## config.mk

```make
export PLATFORM = ihp-sg13g2
export DESIGN_NAME = minmax_tracker_flat
export DESIGN_NICKNAME = d
export VERILOG_FILES = /design/src/rtl/minmax_pkg.sv /design/src/rtl/minmax_tracker_if.sv /design/src/rtl/adder_n.sv /design/src/rtl/slt_unit.sv /design/src/rtl/minmax_tracker.sv /design/src/flat_wrapper.sv
export SDC_FILE = /design/constraint.sdc
export NUM_CORES = 1
export LEC_CHECK = 0
export BUFFER_PORTS_ARGS = -buffer_cell sg13g2_buf_2
export CORE_MARGIN = 20
export CORE_UTILIZATION = 45
export CTS_CLUSTER_DIAMETER = 60
export CTS_CLUSTER_SIZE = 6
export DETAILED_ROUTE_END_ITERATION = 8
export GPL_TIMING_DRIVEN = 0
export HOLD_SLACK_MARGIN = 0.15
export PLACE_DENSITY = 0.77
export SYNTH_ARGS = -nofsm -noshare
export SYNTH_HDL_FRONTEND = slang
export SYNTH_SLANG_ARGS = --single-unit
```

## constraint.sdc

```tcl
create_clock -name clk -period 1.8 [get_ports clk]
set_clock_uncertainty 0.15 [all_clocks]
set_input_delay 0.18 -clock clk [delete_from_list [all_inputs] [get_ports clk]]
set_output_delay 0.18 -clock clk [all_outputs]
set_load 0.05 [all_outputs]
```

## src/rtl/minmax_pkg.sv

```systemverilog
// Shared types for the min/max frame tracker.
package minmax_pkg;

    typedef enum logic [1:0] {
        IDLE  = 2'd0,
        ACCUM = 2'd1,
        EMIT  = 2'd2
    } state_t;

    typedef enum logic {
        UNS = 1'b0,
        SGN = 1'b1
    } cmp_mode_t;

    // Map the per-sample signedness flag onto the compare mode.
    function automatic cmp_mode_t mode_from_flag(input logic is_signed);
        return is_signed ? SGN : UNS;
    endfunction

endpackage : minmax_pkg

```

## src/rtl/minmax_tracker_if.sv

```systemverilog
// Sample input stream and frame-result output stream of the min/max tracker.
interface minmax_tracker_if #(
    parameter int unsigned N  = 32,
    parameter int unsigned CW = 4
);

    logic          in_valid;
    logic          in_ready;
    logic [N-1:0]  in_data;
    logic          in_signed;
    logic          in_last;
    logic          out_valid;
    logic          out_ready;
    logic [N-1:0]  out_min;
    logic [N-1:0]  out_max;
    logic [CW-1:0] out_count;

    // Sample producer / result consumer side.
    modport master (
        output in_valid, in_data, in_signed, in_last, out_ready,
        input  in_ready, out_valid, out_min, out_max, out_count
    );

    // Tracker side.
    modport slave (
        input  in_valid, in_data, in_signed, in_last, out_ready,
        output in_ready, out_valid, out_min, out_max, out_count
    );

endinterface : minmax_tracker_if

```

## src/rtl/adder_n.sv

```systemverilog
// W-bit adder with carry-in; the carry-out is not needed by its users.
module adder_n #(
    parameter int unsigned W = 33
) (
    input  logic [W-1:0] a,
    input  logic [W-1:0] b,
    input  logic         cin,
    output logic [W-1:0] sum_c
);

    // Plain sum; synthesis picks the adder architecture.
    always_comb begin
        sum_c = a + b + W'(cin);
    end

endmodule : adder_n

```

## src/rtl/slt_unit.sv

```systemverilog
// Combinational a<b with selectable signed/unsigned ordering.
module slt_unit
    import minmax_pkg::*;
#(
    parameter int unsigned N = 32
) (
    input  logic [N-1:0] a,
    input  logic [N-1:0] b,
    input  cmp_mode_t    mode,
    output logic         lt_c
);

    logic [N:0] a_x;
    logic [N:0] b_n;
    logic [N:0] diff_c;
    logic       diff_unused_c;

    // Extend to N+1 bits so the subtract can never overflow; invert b for a-b.
    always_comb begin
        a_x = {((mode == SGN) ? a[N-1] : 1'b0), a};
        b_n = ~{((mode == SGN) ? b[N-1] : 1'b0), b};
    end

    adder_n #(
        .W (N + 1)
    ) u_sub (
        .a     (a_x),
        .b     (b_n),
        .cin   (1'b1),
        .sum_c (diff_c)
    );

    // The sign of the widened difference is the less-than result.
    assign lt_c          = diff_c[N];
    assign diff_unused_c = ^diff_c[N-1:0];

endmodule : slt_unit

```

## src/rtl/minmax_tracker.sv

```systemverilog
// Tracks the running min and max of each sample frame and emits one result per frame.
module minmax_tracker
    import minmax_pkg::*;
#(
    parameter int unsigned N     = 32,
    parameter int unsigned FRAME = 8
) (
    input  logic              clk,
    input  logic              rst,
    minmax_tracker_if.slave   bus
);

    localparam int unsigned CW = $clog2(FRAME + 1);

    state_t        state_q,     state_d;
    logic [N-1:0]  min_q,       min_d;
    logic [N-1:0]  max_q,       max_d;
    logic [CW-1:0] count_q,     count_d;
    cmp_mode_t     mode_q,      mode_d;
    logic          in_ready_q,  in_ready_d;
    logic          out_valid_q, out_valid_d;

    logic accept_c;
    logic lt_min_c;
    logic lt_max_c;
    logic frame_full_c;

    // New sample below current minimum.
    slt_unit #(.N(N)) u_slt_min (
        .a    (bus.in_data),
        .b    (min_q),
        .mode (mode_q),
        .lt_c (lt_min_c)
    );

    // Current maximum below new sample.
    slt_unit #(.N(N)) u_slt_max (
        .a    (max_q),
        .b    (bus.in_data),
        .mode (mode_q),
        .lt_c (lt_max_c)
    );

    // Next-state, datapath and handshake decode.
    always_comb begin
        state_d      = state_q;
        min_d        = min_q;
        max_d        = max_q;
        count_d      = count_q;
        mode_d       = mode_q;
        accept_c     = bus.in_valid & in_ready_q;
        frame_full_c = ((count_q + CW'(1)) == CW'(FRAME));

        unique case (state_q)
            IDLE: begin
                if (accept_c) begin
                    min_d   = bus.in_data;
                    max_d   = bus.in_data;
                    count_d = CW'(1);
                    mode_d  = mode_from_flag(bus.in_signed);
                    state_d = (bus.in_last || (FRAME == 1)) ? EMIT : ACCUM;
                end
            end
            ACCUM: begin
                if (accept_c) begin
                    if (lt_min_c) min_d = bus.in_data;
                    if (lt_max_c) max_d = bus.in_data;
                    count_d = count_q + CW'(1);
                    if (bus.in_last || frame_full_c) state_d = EMIT;
                end
            end
            EMIT: begin
                if (out_valid_q && bus.out_ready) state_d = IDLE;
            end
            default: state_d = IDLE;
        endcase

        in_ready_d  = (state_d != EMIT);
        out_valid_d = (state_d == EMIT);
    end

    // State and result registers; reset discards any partial frame.
    always_ff @(posedge clk or negedge rst) begin
        if (!rst) begin
            state_q     <= IDLE;
            min_q       <= '0;
            max_q       <= '0;
            count_q     <= '0;
            mode_q      <= UNS;
            in_ready_q  <= 1'b0;
            out_valid_q <= 1'b0;
        end else begin
            state_q     <= state_d;
            min_q       <= min_d;
            max_q       <= max_d;
            count_q     <= count_d;
            mode_q      <= mode_d;
            in_ready_q  <= in_ready_d;
            out_valid_q <= out_valid_d;
        end
    end

    assign bus.in_ready  = in_ready_q;
    assign bus.out_valid = out_valid_q;
    assign bus.out_min   = min_q;
    assign bus.out_max   = max_q;
    assign bus.out_count = count_q;

endmodule : minmax_tracker

```

## src/flat_wrapper.sv

```systemverilog
// flat-port wrapper written by rule: the top's interface ports become plain ports
module minmax_tracker_flat import minmax_pkg::*;
#(
    parameter int unsigned N     = 32,
    parameter int unsigned FRAME = 8
)
  (clk, rst, bus_in_valid, bus_in_data, bus_in_signed, bus_in_last, bus_out_ready, bus_in_ready, bus_out_valid, bus_out_min, bus_out_max, bus_out_count);
  minmax_tracker_if #(.N(N), .CW(4)) bus_i ();
  input  logic clk;
  input  logic rst;
  input wire logic [$bits(bus_i.in_valid)-1:0] bus_in_valid;
  input wire logic [$bits(bus_i.in_data)-1:0] bus_in_data;
  input wire logic [$bits(bus_i.in_signed)-1:0] bus_in_signed;
  input wire logic [$bits(bus_i.in_last)-1:0] bus_in_last;
  input wire logic [$bits(bus_i.out_ready)-1:0] bus_out_ready;
  output wire logic [$bits(bus_i.in_ready)-1:0] bus_in_ready;
  output wire logic [$bits(bus_i.out_valid)-1:0] bus_out_valid;
  output wire logic [$bits(bus_i.out_min)-1:0] bus_out_min;
  output wire logic [$bits(bus_i.out_max)-1:0] bus_out_max;
  output wire logic [$bits(bus_i.out_count)-1:0] bus_out_count;
  assign bus_i.in_valid = bus_in_valid;
  assign bus_i.in_data = bus_in_data;
  assign bus_i.in_signed = bus_in_signed;
  assign bus_i.in_last = bus_in_last;
  assign bus_i.out_ready = bus_out_ready;
  assign bus_in_ready = bus_i.in_ready;
  assign bus_out_valid = bus_i.out_valid;
  assign bus_out_min = bus_i.out_min;
  assign bus_out_max = bus_i.out_max;
  assign bus_out_count = bus_i.out_count;
  minmax_tracker #(.N(N), .FRAME(FRAME)) u_core (.clk(clk), .rst(rst), .bus(bus_i));
endmodule
```

==> results of run 1 <==
==> sequential cells by signal, summed over array words and instances, names as in the netlist <==
| register | flops |
|---|---|
| u_core.bus.out_valid | 1 |
| u_core.bus.out_max | 32 |
| u_core.bus.in_ready | 1 |
| u_core.bus.out_count | 4 |
| u_core.mode_q | 1 |
| u_core.bus.out_min | 32 |
| u_core.state_q | 1 |
==> per-stage QoR <==
step / cells / setup WS (ns) / setup TNS (ns) / hold slack [ns]
6_report: 877 / -0.1001 / -3.054 / -0.05113
4_1_cts: 853 / -0.01048 / -0.04102 / -0.06718
2_1_floorplan: 643 / -0.003765 / -0.003765 / 0.1270
3_3_place_gp: 732 / -0.1648 / -5.996 / 0.1360
3_5_place_dp: 780 / -0.5346 / -23.14 / 0.1618
5_1_grt: 877 / -0.1700 / -6.422 / -0.07679
==> final timing paths <==
check	from	to	slack [ns]	cells past startpoint
max reg2reg	u_core.bus.out_min[31]	u_core.bus.out_min[18]	-0.10	11
min reg2reg	u_core.bus.out_max[16]	u_core.bus.out_max[16]	0.19	1
min	bus_in_data[7]	u_core.bus.out_max[7]	-0.05	2
min in group asynchronous	rst	u_core.bus.out_min[7]	0.25	3
max	u_core.bus.out_min[31]	u_core.bus.out_min[18]	-0.10	11
max in group asynchronous	rst	u_core.bus.out_max[22]	0.81	4
==> report_power, final <==
group	internal, mW	switching (mW)	total (mW)
Clock	1.39	0.616	2.00
Combinational	2.11	3.06	5.17
Sequential	3.22	0.596	3.81
==> timing repair <==
| action | CTS | global route |
|---|---|---|
| endpoints found under the hold margin | 68 | 22 |
| gates resized for setup | 48 | 24 |
| pin swaps | 16 | 28 |
| setup endpoints to repair | 62 | 65 |
| setup buffers | 12 | 20 |
| hold buffers | 30 | 5 |
==> final cells by class <==
| cell class | instances | area, um^2 |
|---|---|---|
| clock inverters | 8 | 43.55 |
| fillers | 1011 | 7461 |
| flip-flops and latches | 72 | 3545 |
| repair buffers | 204 | 2382 |
| multi-input cells | 474 | 5079 |
| inverters | 39 | 215.9 |
| plain buffers | 56 | 814.7 |
| clock buffers | 24 | 800.2 |
==> worst reg2reg max path, delay by kind of cell, from the launching register on <==
| kind | cells | stage delay (ns) |
|---|---|---|
| XOR/XNOR | 1 | 0.12 |
| AND/OR/NAND/NOR | 5 | 0.89 |
| buffers and inverters | 3 | 0.26 |
| AO/OA/AOI/OAI | 2 | 0.17 |
| flip-flops | 1 | 0.19 |
==> logic make-up after synthesis <==
logic type | count (synthesis) | share of synthesized area, %
AOI/OAI and AO/OA | 136 | 14.54
DFF | 72 | 36.95
muxes | 35 | 6.691
and+or+nand+nor | 277 | 27.54
buffers and inverters | 97 | 10.32
xor gates and xnor gates | 26 | 3.954
==> Yosys cell counts, types with 2 or more instances <==
| cell | n |
|---|---|
| buf_8 | 12 |
| a22oi_1 | 10 |
| or2_1 | 4 |
| nor2b_1 | 14 |
| mux2_1 | 33 |
| nor4_1 | 4 |
| nand2b_1 | 36 |
| a221oi_1 | 20 |
| o21ai_1 | 59 |
| a21o_1 | 6 |
| xor2_1 | 13 |
| buf_2 | 12 |
| nand2_1 | 24 |
| nor3_1 | 30 |
| dfrbpq_1 | 72 |
| nand3_1 | 42 |
| and3_1 | 13 |
| a21oi_1 | 40 |
| buf_16 | 2 |
| nand4_1 | 41 |
| inv_1 | 39 |
| xnor2_1 | 13 |
| nand3b_1 | 6 |
| nor2_1 | 27 |
| buf_4 | 8 |
| and2_1 | 27 |
| mux2_2 | 2 |
| buf_1 | 24 |
| or4_1 | 4 |
==> routing by layer <==
metal | up-vias | track usage, % | share of wire [%] | routed length [um]
Metal5 | - | 0 | 0.087 | 24
Metal4 | 5 | 0.4203 | 7.2 | 1978
Metal3 | 341 | 16.80 | 45 | 12320
Metal2 | 2777 | 26.07 | 48 | 13110
Metal1 | 2803 | - | - | -
==> results.cfg, run 1 <==
[timing]
setup_viol = 61
worstMarginPinSlew_ns = 0.2622
period_share_pct = 105.6
setup_slack_ns = -0.1001
slew_violations = 0
rsz0062_at_grt = true
drv_fanout = 1
holdWs_ns = -0.05113
fmax_mhz = 526.3
finalHoldViolCount = 15
slew_headroom_pct = 89.54
period_minus_slack_ns = 1.900

[synthesis]
yosysTopAreaCell = dfrbpq_1
ys_seq_area_share_pct = 36.95
postSynthNetCount = 681
yosys.area.top_type_share_pct = 36.95
synth_cells = 643
syn_area_um2 = 9546
synth_cell_types = 35
synthTopCellsByArea = dfrbpq_1 37%, mux2_1 6.3%, o21ai_1 5.6%
yosys_warnings = 1
avgSynthCellArea_um2 = 14.85
synth_ff_type = dfrbpq_1
ys_ff_latch = 72

[finish]
fin_area_um2 = 12880
layout_common_cells = 112 x buf_2, 83 x buf_1, 62 x dfrbpq_1
diodes = 0
area_delta_synth_final_pct = 34.94
drive_gt1_share_pct = 21.78
nNetsFinal = 902
layout_commonest_cell = buf_2
fin_util_pct = 63.32

[run]
max-cap-violations = 0

[global_route]
antenna_found_initial = 0
grt_pass1_vias = 5673
grt_overflow = 0
grt_use_total_pct = 10.56
grt_pass1_wl_um = 40670
grt_max_degree = 17

[clock_tree]
root_buffer = buf_8
clk_latency_ns = 0.30
htree_levels = 4
clockBufferDepth = 2
cts_sinks = 72
cts_tree = built
cts.clk_slew.worst_paths_ns = 0.03
cts_made_buffers = 17

[min_path]
min_path_type = primary input to flop

[route]
vias_per_cell = 6.757
routed-via-count = 5926
wl_um = 27440
post_drt_wl_per_cell_um = 31.29
drc = 0
drtAntennaViolNets = 0
dr.pass1.iters = 4
drt-initial-drc-count = 444

[worst_setup_path]
cp.required_ns = 1.83
critPathKind = flop to flop
critPathMaxStageDelay_ns = 0.29
cp_common_cell = buf_8
crit_buf_inv = 3
cp_slowest_cell = or4_1
arrival_ns = 1.93
cp-start-kind = flop
path_cells = xor2_1 -> nand3b_1 -> or4_1 -> or4_1 -> a21oi_2 -> or3_1 -> buf_8 -> buf_8 -> buf_8 -> o21ai_1 -> nand3_1
cp_top_family = simple AND/OR/NAND/NOR gates
cp_max_fo = 8
cp-end-kind = flop

[placement]
port_buffers = 89
hpwlAfterDp_um = 20220
gp_congestion = 0.5369
placed_cell_area_um2 = 10710

[pwr]
p_total_mw = 10.98
p_per_area_nw_per_um2 = 852.7
p_leak_nw = 582.3
peakVddDrop_v = 0.01106

[die]
ios = 108
die_h_um = 185.6
die-area_um2 = 34460
start_util_pct = 46.93
die_x_um = 185.6
taps = 0
core-area_um2 = 20340
num_rows = 37

[status]
violations = negative hold slack, max-fanout violations, negative setup slack
run_status = finished, violations left
Power figures use the tool's default switching activity.
==> inputs of run 2 (changes only) <==
- TNS_END_PERCENT: unset -> 30
==> run 2 against run 1 <==
The run still ends with negative hold slack, max-fanout violations, negative setup slack unresolved. Flip-flop and latch count unchanged. Core utilization decreased by 0.67 points. First-iteration DRC count decreased by 5.4%. Sequential power about the same. Largest cell class unchanged.
==> results.cfg, run 2 (synthesis results as in run 1) <==
[route]
routed-via-count = 5899
drtAntennaViolNets = 0
post_drt_wl_per_cell_um = 31.44
wl_um = 27350
drt-initial-drc-count = 420
drc = 0
vias_per_cell = 6.780
dr.pass1.iters = 4

[worst_setup_path]
arrival_ns = 1.91
cp-start-kind = flop
cp-end-kind = flop
cp_max_fo = 8
cp.required_ns = 1.83
critPathKind = flop to flop

[clock_tree]
cts_made_buffers = 17
cts_sinks = 72
clk_latency_ns = 0.30
htree_levels = 4
cts.clk_slew.worst_paths_ns = 0.03
cts_tree = built
root_buffer = buf_8
clockBufferDepth = 2

[finish]
drive_gt1_share_pct = 22.07
layout_commonest_cell = buf_2
fin_area_um2 = 12740
fin_util_pct = 62.65
fillers = 1024
final_cells = 870
layout_common_cells = 112 x buf_2, 77 x buf_1, 61 x dfrbpq_1
diodes = 0
nNetsFinal = 895
area_delta_synth_final_pct = 33.51

[pwr]
p_per_area_nw_per_um2 = 847.5
p_leak_nw = 586.9
p_total_mw = 10.80
peakVddDrop_v = 0.01173

[placement]
port_buffers = 89
dp_cells = 780
preCtsSetupSlack_ns = -0.5346
hpwlAfterDp_um = 20220
placed_cell_area_um2 = 10710
gp_congestion = 0.5369

[die]
taps = 0
num_rows = 37
die_x_um = 185.6
ios = 108
start_util_pct = 46.93
core-area_um2 = 20340
die_h_um = 185.6
die-area_um2 = 34460

[timing]
drv_fanout = 1
worstMarginPinSlew_ns = 0.2664
holdWs_ns = -0.05183
fmax_mhz = 533.8
finalHoldViolCount = 15
rsz0062_at_grt = true
setup_viol = 59
period_minus_slack_ns = 1.873
slew_headroom_pct = 89.37
slew_violations = 0
setup_slack_ns = -0.07319
fin_tns_setup_ns = -2.440
period_share_pct = 104.1

[run]
max-cap-violations = 0

[global_route]
antenna_found_initial = 0
grt_use_total_pct = 10.55
grt_pass1_wl_um = 40660
grt_overflow = 0
grt_pass1_vias = 5671
grt_max_degree = 17

[status]
run_status = finished, violations left
violations = negative hold slack, max-fanout violations, negative setup slack

[min_path]
min_path_type = primary input to flop
run 2: layer usage:
layer | wire length (um) | vias up | global-route usage [%]
Metal4 | 1843 | 10 | 0.4203
Metal1 | - | 2784 | -
Metal3 | 12350 | 320 | 16.80
Metal5 | 40 | - | 0
Metal2 | 13120 | 2785 | 26.06
run 2: cell type report:
type | instances | area (um^2) | share of cell area (%)
multi-input combinational | 474 | 5082 | 39.88
sequential | 72 | 3547 | 27.83
timing repair buffer | 196 | 2253 | 17.68
buffer | 57 | 802.0 | 6.293
clock buffer | 24 | 800.2 | 6.278
inverter | 39 | 215.9 | 1.694
clock inverter | 8 | 43.55 | 0.3417
run 2: final timing paths:
path / slack [ns] / cells past startpoint / from / to
min in group asynchronous: 0.25 / 3 / rst / u_core.bus.out_min[7]
worst max-delay path: -0.07 / 11 / u_core.bus.out_min[29] / u_core.bus.out_min[16]
worst min-delay path: -0.05 / 2 / bus_in_data[7] / u_core.bus.out_max[7]
worst max register to register: -0.07 / 11 / u_core.bus.out_min[29] / u_core.bus.out_min[16]
worst min register to register: 0.19 / 1 / u_core.bus.out_max[16] / u_core.bus.out_max[16]
max in group asynchronous: 0.82 / 4 / rst / u_core.bus.out_max[22]
run 2: worst max-delay path, stage by stage, from the launching register on:
cell,delay [ns]
dfrbpq_1,0.22
nand2b_1,0.12
nand4_1,0.14
or4_1,0.28
or4_1,0.25
a21oi_2,0.10
or3_1,0.12
buf_8,0.10
buf_8,0.08
buf_8,0.08
o21ai_1,0.07
nand3_1,0.05
run 2: what timing repair did:
item	in CTS	in global routing
endpoints found under the hold margin	68	22
setup endpoints to repair	62	65
pin swaps	18	29
setup buffers	11	13
hold buffers	30	5
resized for setup	49	22
run 2: report_power, final:
part / total [mW] / switching [mW] / internal [mW]
sequential: 3.80 / 0.584 / 3.22
combinational: 4.99 / 3.03 / 1.96
clock: 2.00 / 0.615 / 1.39
